==> config.mk <==
export PLATFORM = asap7
export DESIGN_NAME = approach_request_unit
export DESIGN_NICKNAME = d
export VERILOG_FILES = /design/src/rtl/approach_request_unit.sv
export SDC_FILE = /design/constraint.sdc
export NUM_CORES = 1
export LEC_CHECK = 0
export ABC_CLOCK_PERIOD_IN_PS = 230
export BUFFER_PORTS_ARGS = -buffer_cell BUFx4_ASAP7_75t_R
export CAP_MARGIN = 30
export CORE_ASPECT_RATIO = 0.8
export CORE_MARGIN = 1.5
export CORE_UTILIZATION = 25
export CORNER = TC
export DETAILED_ROUTE_END_ITERATION = 12
export HOLD_SLACK_MARGIN = 8.0
export PLACE_DENSITY = 0.45
export REMOVE_ABC_BUFFERS = 1
export SLEW_MARGIN = 20
export SYNTH_ARGS = -nofsm -noshare
export SYNTH_HDL_FRONTEND = slang
export SYNTH_SLANG_ARGS = --single-unit
==> constraint.sdc <==
# times in ps, capacitances in fF
create_clock -name clk -period 230 [get_ports clk]
set_clock_uncertainty 5 [all_clocks]
set_input_delay 11.5 -clock clk [delete_from_list [all_inputs] [get_ports clk]]
set_output_delay 11.5 -clock clk [all_outputs]
set_load 10 [all_outputs]
==> src/rtl/approach_request_unit.sv <==
// Request-side front end for a four-approach traffic light controller.
// Synchronizes and debounces the raw request inputs and latches each request
// until its approach turns green. It also watches the lamp outputs for
// starvation and for illegal lamp patterns.
module approach_request_unit #(
  parameter int DEBOUNCE_CYCLES = 4,
  parameter int MAX_WAIT        = 32
) (
  input  logic       clk,
  input  logic       rst,
  input  logic [3:0] btn,
  input  logic [3:0] grn,
  input  logic [3:0] yel,
  input  logic [3:0] red,
  output logic [3:0] req,
  output logic [3:0] starve,
  output logic       lamp_err
);

  localparam int CW = $clog2(DEBOUNCE_CYCLES);
  localparam int WW = $clog2(MAX_WAIT + 1);
  localparam logic [CW-1:0] CNT_LAST = CW'(DEBOUNCE_CYCLES - 1);
  localparam logic [WW-1:0] WAIT_MAX = WW'(MAX_WAIT);

  // Returns true when exactly one of the three lamps of an approach is lit.
  function automatic logic one_hot3(input logic [2:0] v);
    logic r;
    case (v)
      3'b001, 3'b010, 3'b100: r = 1'b1;
      default:                r = 1'b0;
    endcase
    return r;
  endfunction

  // Returns true when more than one bit of a 4-bit vector is set.
  function automatic logic multi_hot4(input logic [3:0] v);
    return ((v & (v - 4'd1)) != 4'd0);
  endfunction

  logic [3:0]         sync_a_r, sync_b_r;
  logic [3:0][CW-1:0] cnt_r, cnt_s;
  logic [3:0]         db_r, db_s, db_prev_r;
  logic [3:0]         pend_r, pend_s;
  logic [3:0][WW-1:0] wcnt_r, wcnt_s;
  logic [3:0]         starve_r, starve_s;
  logic               lamp_err_r, lamp_bad_s;

  // Per-approach debounce, pending latch and wait-counter next-state logic.
  always_comb begin
    cnt_s    = cnt_r;
    db_s     = db_r;
    pend_s   = pend_r;
    wcnt_s   = wcnt_r;
    starve_s = 4'b0000;
    for (int i = 0; i < 4; i++) begin
      // The debounced level only moves after DEBOUNCE_CYCLES disagreeing samples.
      if (sync_b_r[i] == db_r[i]) begin
        cnt_s[i] = {CW{1'b0}};
      end else if (cnt_r[i] == CNT_LAST) begin
        cnt_s[i] = {CW{1'b0}};
        db_s[i]  = sync_b_r[i];
      end else begin
        cnt_s[i] = cnt_r[i] + CW'(1);
      end

      // Green service wins over a simultaneous new press.
      if (grn[i]) begin
        pend_s[i] = 1'b0;
      end else if (db_r[i] && !db_prev_r[i]) begin
        pend_s[i] = 1'b1;
      end else begin
        pend_s[i] = pend_r[i];
      end

      // The wait counter saturates rather than wrapping, so starve stays high.
      if (pend_r[i] && !grn[i]) begin
        if (wcnt_r[i] == WAIT_MAX) begin
          wcnt_s[i] = wcnt_r[i];
        end else begin
          wcnt_s[i] = wcnt_r[i] + WW'(1);
        end
      end else begin
        wcnt_s[i] = {WW{1'b0}};
      end
      starve_s[i] = (wcnt_s[i] == WAIT_MAX);
    end
  end

  // Detects an illegal lamp combination on the current lamp inputs.
  always_comb begin
    lamp_bad_s = multi_hot4(grn | yel);
    for (int i = 0; i < 4; i++) begin
      if (!one_hot3({red[i], yel[i], grn[i]})) begin
        lamp_bad_s = 1'b1;
      end else begin
        lamp_bad_s = lamp_bad_s;
      end
    end
  end

  // Holds the synchronizer, debounce, pending, wait and error state.
  always_ff @(posedge clk or posedge rst) begin
    if (rst) begin
      sync_a_r   <= 4'b0000;
      sync_b_r   <= 4'b0000;
      cnt_r      <= {4{ {CW{1'b0}} }};
      db_r       <= 4'b0000;
      db_prev_r  <= 4'b0000;
      pend_r     <= 4'b0000;
      wcnt_r     <= {4{ {WW{1'b0}} }};
      starve_r   <= 4'b0000;
      lamp_err_r <= 1'b0;
    end else begin
      sync_a_r   <= btn;
      sync_b_r   <= sync_a_r;
      cnt_r      <= cnt_s;
      db_r       <= db_s;
      db_prev_r  <= db_r;
      pend_r     <= pend_s;
      wcnt_r     <= wcnt_s;
      starve_r   <= starve_s;
      lamp_err_r <= lamp_err_r | lamp_bad_s;
    end
  end

  // A button held during its own green keeps the request up to extend the green.
  assign req      = pend_r | (db_r & grn);
  assign starve   = starve_r;
  assign lamp_err = lamp_err_r;

endmodule

==> flow_summary.toml, run 1 <==
[outcome]
run_status = "finished clean"

[power]
powerDensity_nw_per_um2 = 17400
cellLeakagePower_nw = 35.3
comb_power_share_pct = 34.0
switching_share_pct = 33.2
power.share.sequential_pct = 38.2
max-vdd-ir-drop_uv = 4390
clockPowerShare_pct = 27.8
p_sw_uw = 290
intPower_uw = 583

[cells_and_area]
final_cell_count_no_fill = 447
syn2layout_area_growth_pct = 35.5
drive_above_1_share_pct = 39.6
antenna_cells = 0
fin_nets = 383

[sta]
rsz0062_at_grt = "no"
worstMarginPinSlew_ps = 115
post-route-period-util_pct = 95.5
clock.fmax_mhz = 4550
setup_violations = 0
slew_headroom_pct = 64.2
setup_slack_ps = 10.4
hold_viol_final = 0
maxSlewViolCount = 0
final.setup.tns_ps = 0
fin_crit_ps = 220

[floorplan]
start_util_pct = 25.9
die_w_um = 16.6
die_area_um2 = 230
coreArea_um2 = 143
die_y_um = 13.9
num_rows = 39
ios = 27

[synthesis]
yosysMostFrequentCell = "DFFASRHQNx1"
synthTopCellsByArea = "DFFASRHQNx1 (59%), XOR2x2 (6.1%), AND2x2 (4.7%), NOR2x1 (4.5%), AND3x1 (4.0%)"
synth_top_cells_by_count = "DFFASRHQNx1 (57), INVx1 (28), AND2x2 (20)"
synthCells = 223
synth_flop_cell = "DFFASRHQNx1"
synthDistinctLibCells = 23
synth.avg_cell_area_um2 = 0.166
synth_top_cell_area_share_pct = 58.5
seq_area_frac_synth_pct = 58.5
synth_top_area_cell = "DFFASRHQNx1"
yosys_warnings = 1
synthesis.area_um2 = 36.9
async_flop_share_pct = 100
synth-seq-cells = 57

[clocking]
clkSlewWorstSetupHoldPaths_ps = 19
clock-sinks = 57
worstSkewPairLatency_ps = 60
cts.htree.levels = 3
clockBufferDepth = 2
clock-root-buffer = "BUFx4"
numCtsBuffers = 9
cts_tree = "done"

[route]
drtIter0Drc = 48
dr.pass1.iters = 2
wl_per_cell_um = 1.33
route.detailed.drc = 0
ant_nets = 0
vias_per_cell = 5.25
routed_wl_um = 594
vias = 2347

[place]
dp_slack_ps = 13.4
port_buffers = 26
dp.cells = 396
dp_hpwl_um = 442
place_congestion = 0.504

[hold_path]
hold_path_class = "input port to register"
min_path_cells = 4

[global_route]
first_global_vias = 2195
grt_max_degree = 28
grt_pass1_wl_um = 1010
grt_usage_pct = 3.36
overflow = 0

[job]
cap_violations = 0

[worst_setup_path]
worstSetupPathType = "register to output port"
critical_path_arrival_ps = 203
r2r_cells = 4
crit_path_start_kind = "register"
critPathMaxFanout = 4
endpoint_kind = "output port"
cp.required_ps = 214
==> worst paths after layout <==
path                               end         from  slack (ps)
setup reg to reg             starve[3]   wcnt_r[19]          11
setup / recovery                req[2]      db_r[2]          10
hold / removal               wcnt_r[2]       grn[0]          11
hold reg to reg            sync_b_r[2]  sync_a_r[2]          41
max in group asynchronous     cnt_r[3]          rst         130
min in group asynchronous  sync_a_r[0]          rst          11
==> placed cells by master (no fill, tap or decap), drive strengths merged, types with 4 or more instances in the layout <==
master / instances
OA21: 10
NAND2: 11
XOR2: 14
OR2: 4
OR4: 5
NOR2: 19
DFFASRHQN: 57
AOI21: 8
AND3: 17
INV: 29
OAI21: 6
TIEHI: 57
AO21: 6
BUF: 90
OR3: 6
AND2: 20
AND4: 4
==> worst max-delay path, cell delays in order, from the launching register on <==
cell and delay [ps]:
DFFASRHQNx1 64, INVx2 17, AO21x1 25, BUFx4 36
==> metrics by stage <==
stage | power, mW | hold slack [ps] | utilization, % | instance area, um^2
2_1_floorplan | 0.544 | -3.88 | - | 39.2
5_1_grt | 0.907 | 10.6 | 35.1 | 50.1
6_report | 0.873 | 11.0 | 35.1 | 50.1
4_1_cts | 0.864 | 9.35 | 34.8 | 49.6
3_5_place_dp | 0.604 | 19.1 | 31.9 | 45.5
3_3_place_gp | 0.602 | 19.0 | 31.9 | 45.5
==> power groups by stage <==
| stage | logic, mW | clock network (mW) | registers (mW) |
|---|---|---|---|
| floorplan | 0.205 | 0 | 0.339 |
| global placement | 0.264 | 0 | 0.338 |
| detailed placement | 0.266 | 0 | 0.338 |
| CTS | 0.282 | 0.249 | 0.334 |
| global route | 0.311 | 0.258 | 0.338 |
| finish | 0.297 | 0.242 | 0.334 |
==> routing by layer <==
layer	wire, um	global-route usage, %	vias up
M1	-	-	953
M4	31	1.74	25
M6	0	0	0
M5	24	1.37	0
M2	262	7.36	1308
M7	0	0	-
M3	276	6.12	61
==> logic make-up after synthesis <==
group	count (synthesis)	share of synthesized area, %
compound gates	33	9.79
xor+xnor	15	6.51
buf+inv	29	3.71
flops	57	58.5
other cells	1	0.118
simple gates	88	21.4
==> registers in the layout, indices dropped and copies added, names as in the netlist <==
name and count:
sync_a_r 4, cnt_r 8, lamp_err 1, db_r 4, starve 4, db_prev_r 4, wcnt_r 24, pend_r 4
sync_b_r 4
==> final cells by class <==
| type | count | area, um^2 |
|---|---|---|
| tap | 78 | 2.27 |
| timing repair buffer | 76 | 6.65 |
| tie | 57 | 2.49 |
| sequential | 57 | 21.6 |
| clock buffer | 14 | 1.75 |
| multi-input combinational | 136 | 13.9 |
| inverter | 28 | 1.30 |
| clock inverter | 1 | 0.0729 |
| fill | 680 | 92.7 |
==> repair_timing <==
item                       CTS  global route
pin swaps                    0             0
resized for setup            2             4
hold buffers                32             0
hold endpoints to repair    57             0
setup buffers                0             4
setup endpoints to repair    2             4
(Power assumes the default switching activity.)
==> run 2, diff against run 1 <==
ABC_CLOCK_PERIOD_IN_PS = 210   (was 230)
CAP_MARGIN = 20   (was 30)
clock period = 210 ps   (was 230 ps; I/O delays follow)
==> run 2 against run 1 <==
  * Final area rose by 3.4%
  * Worst hold slack improved by 1.0 ps
  * Count of clock-buffer cells in the layout rose by 1
  * Sequential cell count did not move
  * Via count rose by 5.8%
  * First-iteration DRC count fell by 13%
  * Critical path type unchanged
  * Largest cell class unchanged
  * Highest routed layer unchanged
==> flow_summary.toml, run 2 (same netlist as run 1, synthesis figures left out) <==
[cells_and_area]
stdcell_area_um2 = 51.8
syn2layout_area_growth_pct = 40.2
drive_above_1_share_pct = 43.0
top_regs = "wcnt_r (24), cnt_r (8)"
regMostFlops = "wcnt_r"
antenna_cells = 0
final_cell_count_no_fill = 469
largest_register_ffs = 24
mostFrequentLayoutCells = "DFFASRHQNx1 (57), TIEHIx1 (57), BUFx3 (39)"
utilization_pct = 36.3
fin_nets = 405

[power]
powerDensity_nw_per_um2 = 18600
max-vdd-ir-drop_uv = 3820
cellLeakagePower_nw = 38.3

[floorplan]
die_y_um = 13.9
die_w_um = 16.6
ios = 27
coreArea_um2 = 143
die_area_um2 = 230
num_rows = 39
start_util_pct = 25.9

[hold_path]
hold_path_class = "input port to register"
worstHoldStart = "grn[3]"
min_path_cells = 4
whs_endpoint = "starve[3]"

[clocking]
cts.htree.levels = 3
clkSlewWorstSetupHoldPaths_ps = 18
worstSkewPairLatency_ps = 60
numCtsBuffers = 9
clockBufferDepth = 2
cts_tree = "done"
clock-root-buffer = "BUFx4"
clock-sinks = 57

[place]
placed_area_um2 = 46.3
dp_hpwl_um = 463
dp_slack_ps = 0.688
place_congestion = 0.487
dp.cells = 406
port_buffers = 26

[worst_setup_path]
rrSetupSlack_ps = 7
cp.required_ps = 195
r2r_end = "starve[3]"
critical_path_arrival_ps = 189
r2r_start = "wcnt_r[20]"
critPathMaxFanout = 2
endpoint_kind = "output port"
r2r_cells = 4
worstSetupPathType = "register to output port"
crit_path_start_kind = "register"

[route]
route.detailed.drc = 0
wl_per_cell_um = 1.38
ant_nets = 0
vias = 2484
routed_wl_um = 647
vias_per_cell = 5.30
drtIter0Drc = 42
dr.pass1.iters = 2

[sta]
clock.fmax_mhz = 4880
fin_crit_ps = 205
maxSlewViolCount = 0
worstMarginPinSlew_ps = 55.4
hold_viol_final = 0
setup_slack_ps = 5.10
post-route-period-util_pct = 97.6
setup_violations = 0
rsz0062_at_grt = "yes"
slew_headroom_pct = 82.7

[global_route]
grt_max_degree = 31
first_global_vias = 2406
gr-usage-m2_pct = 7.91
grt_use_m4_pct = 1.64
grt_usage_pct = 3.66
grt_busiest_layer = "M2"
use_m3_pct = 7.06
grt_pass1_wl_um = 1090
overflow = 0

[job]
cap_violations = 0

[outcome]
run_status = "finished clean"
## run 2: where the power goes
part           switching, mW  internal (mW)  leakage, nW
clock                  0.107          0.116         1.65
combinational          0.175          0.209         27.6
sequential            0.0415          0.318         9.03
total                  0.323          0.642         38.3
## run 2: worst max-delay path, stage by stage (launching register included)
cell and delay, ps:
DFFASRHQNx1 66, INVx2 13, AO21x1 24, BUFx6f 25
## run 2: area by class of cell
cell class / count / area (um^2)
Fill cell: 708 / 91.0
Sequential cell: 57 / 21.6
Multi-Input combinational cell: 136 / 13.9
Timing Repair Buffer: 98 / 8.72
Tie cell: 57 / 2.49
Tap cell: 78 / 2.27
Clock buffer: 15 / 1.46
Inverter: 28 / 1.30
## run 2: worst max-delay path by stage
stage / startpoint / end / slack, ps / depth (start not counted)
3_5_place_dp: wcnt_r[2] / wcnt_r[5] / 0.7 / 4
6_report: db_r[0] / req[0] / 5 / 3
3_3_place_gp: wcnt_r[2] / wcnt_r[5] / 3 / 4
2_1_floorplan: wcnt_r[18] / starve[3] / -2 / 4
5_1_grt: db_r[0] / req[0] / -6 / 3
4_1_cts: db_r[1] / req[1] / 2 / 3
## run 2: what timing repair did
item,in CTS,in global routing
cloned,0,0
endpoints found under the hold margin,76,4
setup buffers,13,3
resized for setup,9,3
hold buffers,31,1
endpoints found under the setup margin,6,5
pin swaps,0,2
## run 2: per-stage QoR
| step | hold WS (ps) | setup TNS (ps) | total power, mW |
|---|---|---|---|
| floorplan | -4.88 | -1.75 | 0.596 |
| global placement | 18.0 | 0 | 0.665 |
| detailed placement | 18.1 | 0 | 0.665 |
| CTS | 8.88 | 0 | 0.957 |
| global route | 11.1 | -7.46 | 1.01 |
| finish | 12.1 | 0 | 0.965 |
## run 2: layer usage
metal	share of wire, %	wire length [um]
M4	5.7	37
M7	0	0
M3	49	314
M5	3.6	23
M2	42	271
M6	0	0
==> run 3, diff against run 2 <==
CTS_BUF_LIST = BUFx4_ASAP7_75t_R BUFx8_ASAP7_75t_R   (was default)
==> run 3 against run 2 <==
  * Worst setup slack got worse by 0.12 ps
  * Sequential cell count unchanged
  * Critical path type unchanged
  * Non-clock buffer count decreased by 2
==> flow_summary.toml, run 3 (same netlist as run 1, synthesis figures left out) <==
[cells_and_area]
antenna_cells = 0
syn2layout_area_growth_pct = 40.1
fillers = 707
top_regs = "wcnt_r (24), cnt_r (8)"
fin_nets = 403
utilization_pct = 36.2
regMostFlops = "wcnt_r"
drive_above_1_share_pct = 42.7
largest_register_ffs = 24
mostFrequentLayoutCells = "DFFASRHQNx1 (57), TIEHIx1 (57), BUFx3 (37)"
stdcell_area_um2 = 51.7

[power]
comb_power_share_pct = 38.5
cellLeakagePower_nw = 38.3
p_total_uw = 975
p_sw_uw = 321
intPower_uw = 654
max-vdd-ir-drop_uv = 4010
clockPowerShare_pct = 24.6
power.share.sequential_pct = 36.9
powerDensity_nw_per_um2 = 18800
switching_share_pct = 32.9

[floorplan]
coreArea_um2 = 143
die_area_um2 = 230
num_rows = 39
ios = 27
start_util_pct = 25.9
die_w_um = 16.6
die_y_um = 13.9

[hold_path]
worstHoldStart = "grn[3]"
hold_path_class = "input port to register"

[clocking]
clockBufferDepth = 2
numCtsBuffers = 9
clock-sinks = 57
worstSkewPairLatency_ps = 60
cts.htree.levels = 3
clock-root-buffer = "BUFx4"
cts_tree = "done"
clkSlewWorstSetupHoldPaths_ps = 19

[global_route]
overflow = 0
grt_usage_pct = 3.65
first_global_vias = 2409
grt_pass1_wl_um = 1090
grt_max_degree = 31

[worst_setup_path]
cp.required_ps = 195
crit_path_max_incr_delay_ps = 66
cp-startpoint = "db_r[0]"
crit_path_start_kind = "register"
cpMaxStageDelayCell = "DFFASRHQNx1"
crit_buf_inv = 2
critPathMaxFanout = 2
rrSetupSlack_ps = 7
cp_top_family = "flip-flops"
worstSetupPathType = "register to output port"
critical_path_arrival_ps = 190
endpoint_kind = "output port"
r2r_start = "wcnt_r[18]"
crit_chain = "INVx2, AO21x1, BUFx6f"

[place]
port_buffers = 26
placed_area_um2 = 46.3
dp_hpwl_um = 463
place_congestion = 0.487
dp_slack_ps = 0.688

[route]
drtIter0Drc = 31
routed_wl_um = 643
vias = 2463
vias_per_cell = 5.27
route.detailed.drc = 0
dr.pass1.iters = 3
wl_per_cell_um = 1.38
ant_nets = 0

[sta]
hold_viol_final = 0
rsz0062_at_grt = "yes"
setup_violations = 0
setup_slack_ps = 4.98
fin_crit_ps = 205
maxSlewViolCount = 0
post-route-period-util_pct = 97.6
clock.fmax_mhz = 4880
worstMarginPinSlew_ps = 59.6
slew_headroom_pct = 81.4

[job]
cap_violations = 0

[outcome]
run_status = "finished clean"
[run 3: cell types whose count changed in the layout (fill, tap and decap cells not counted)]
cell	change
BUFx2	-5
BUFx4	+5
BUFx3	-2
[run 3: power by group through the flow]
stage	clock, mW	combinational (mW)	sequential [mW]
after floorplan	0	0.225	0.371
after global placement	0	0.295	0.370
after detailed placement	0	0.296	0.370
after CTS	0.248	0.368	0.359
after global routing	0.258	0.396	0.363
final	0.240	0.375	0.359
[run 3: worst register-to-register path, stage by stage, from the launching register on]
cell and delay [ps]:
DFFASRHQNx1 66, OR4x1 51, NOR2x1 19, AO21x1 20, AND3x1 24
[run 3: area by class of cell]
cell class	instances	area (um^2)	share of cell area, %
tie	57	2.49	4.82
sequential	57	21.6	41.8
inverter	28	1.30	2.51
multi-input combinational	136	13.9	26.9
clock buffer	15	1.60	3.10
tap	78	2.27	4.40
timing repair buffer	96	8.54	16.5
[run 3: what timing repair did]
item / CTS / global route
pin swaps: 0 / 2
hold endpoints to repair: 75 / 2
setup buffers: 13 / 1
hold buffers: 31 / 1
resized for setup: 9 / 3
setup endpoints to repair: 6 / 5
[run 3: worst paths after layout]
| kind | endpoint | cells after the start |
|---|---|---|
| worst max register to register | starve[3] | 4 |
| worst min register to register | sync_b_r[2] | 1 |
| max in group asynchronous | wcnt_r[23] | 6 |
| min in group asynchronous | sync_a_r[0] | 6 |
| worst max-delay path | req[0] | 3 |
| worst min-delay path | starve[3] | 4 |
[run 3: routing by layer]
layer	vias to the layer above	global-route usage [%]	share of wire [%]	routed length (um)
M1	993	-	-	-
M2	1376	7.89	42	268
M3	71	7.06	49	315
M4	23	1.64	5.6	36
M5	0	1.30	3.6	23
M6	0	0	0	0
M7	-	0	0	0
[run 3: metrics by stage]
stage / TNS (ps) / hold WS [ps] / instances
after floorplan: -1.75 / -4.88 / 278
after global placement: 0 / 18.0 / 406
after detailed placement: 0 / 18.1 / 406
after CTS: 0 / 9.09 / 465
after global routing: -6.53 / 11.3 / 467
final: 0 / 11.7 / 467
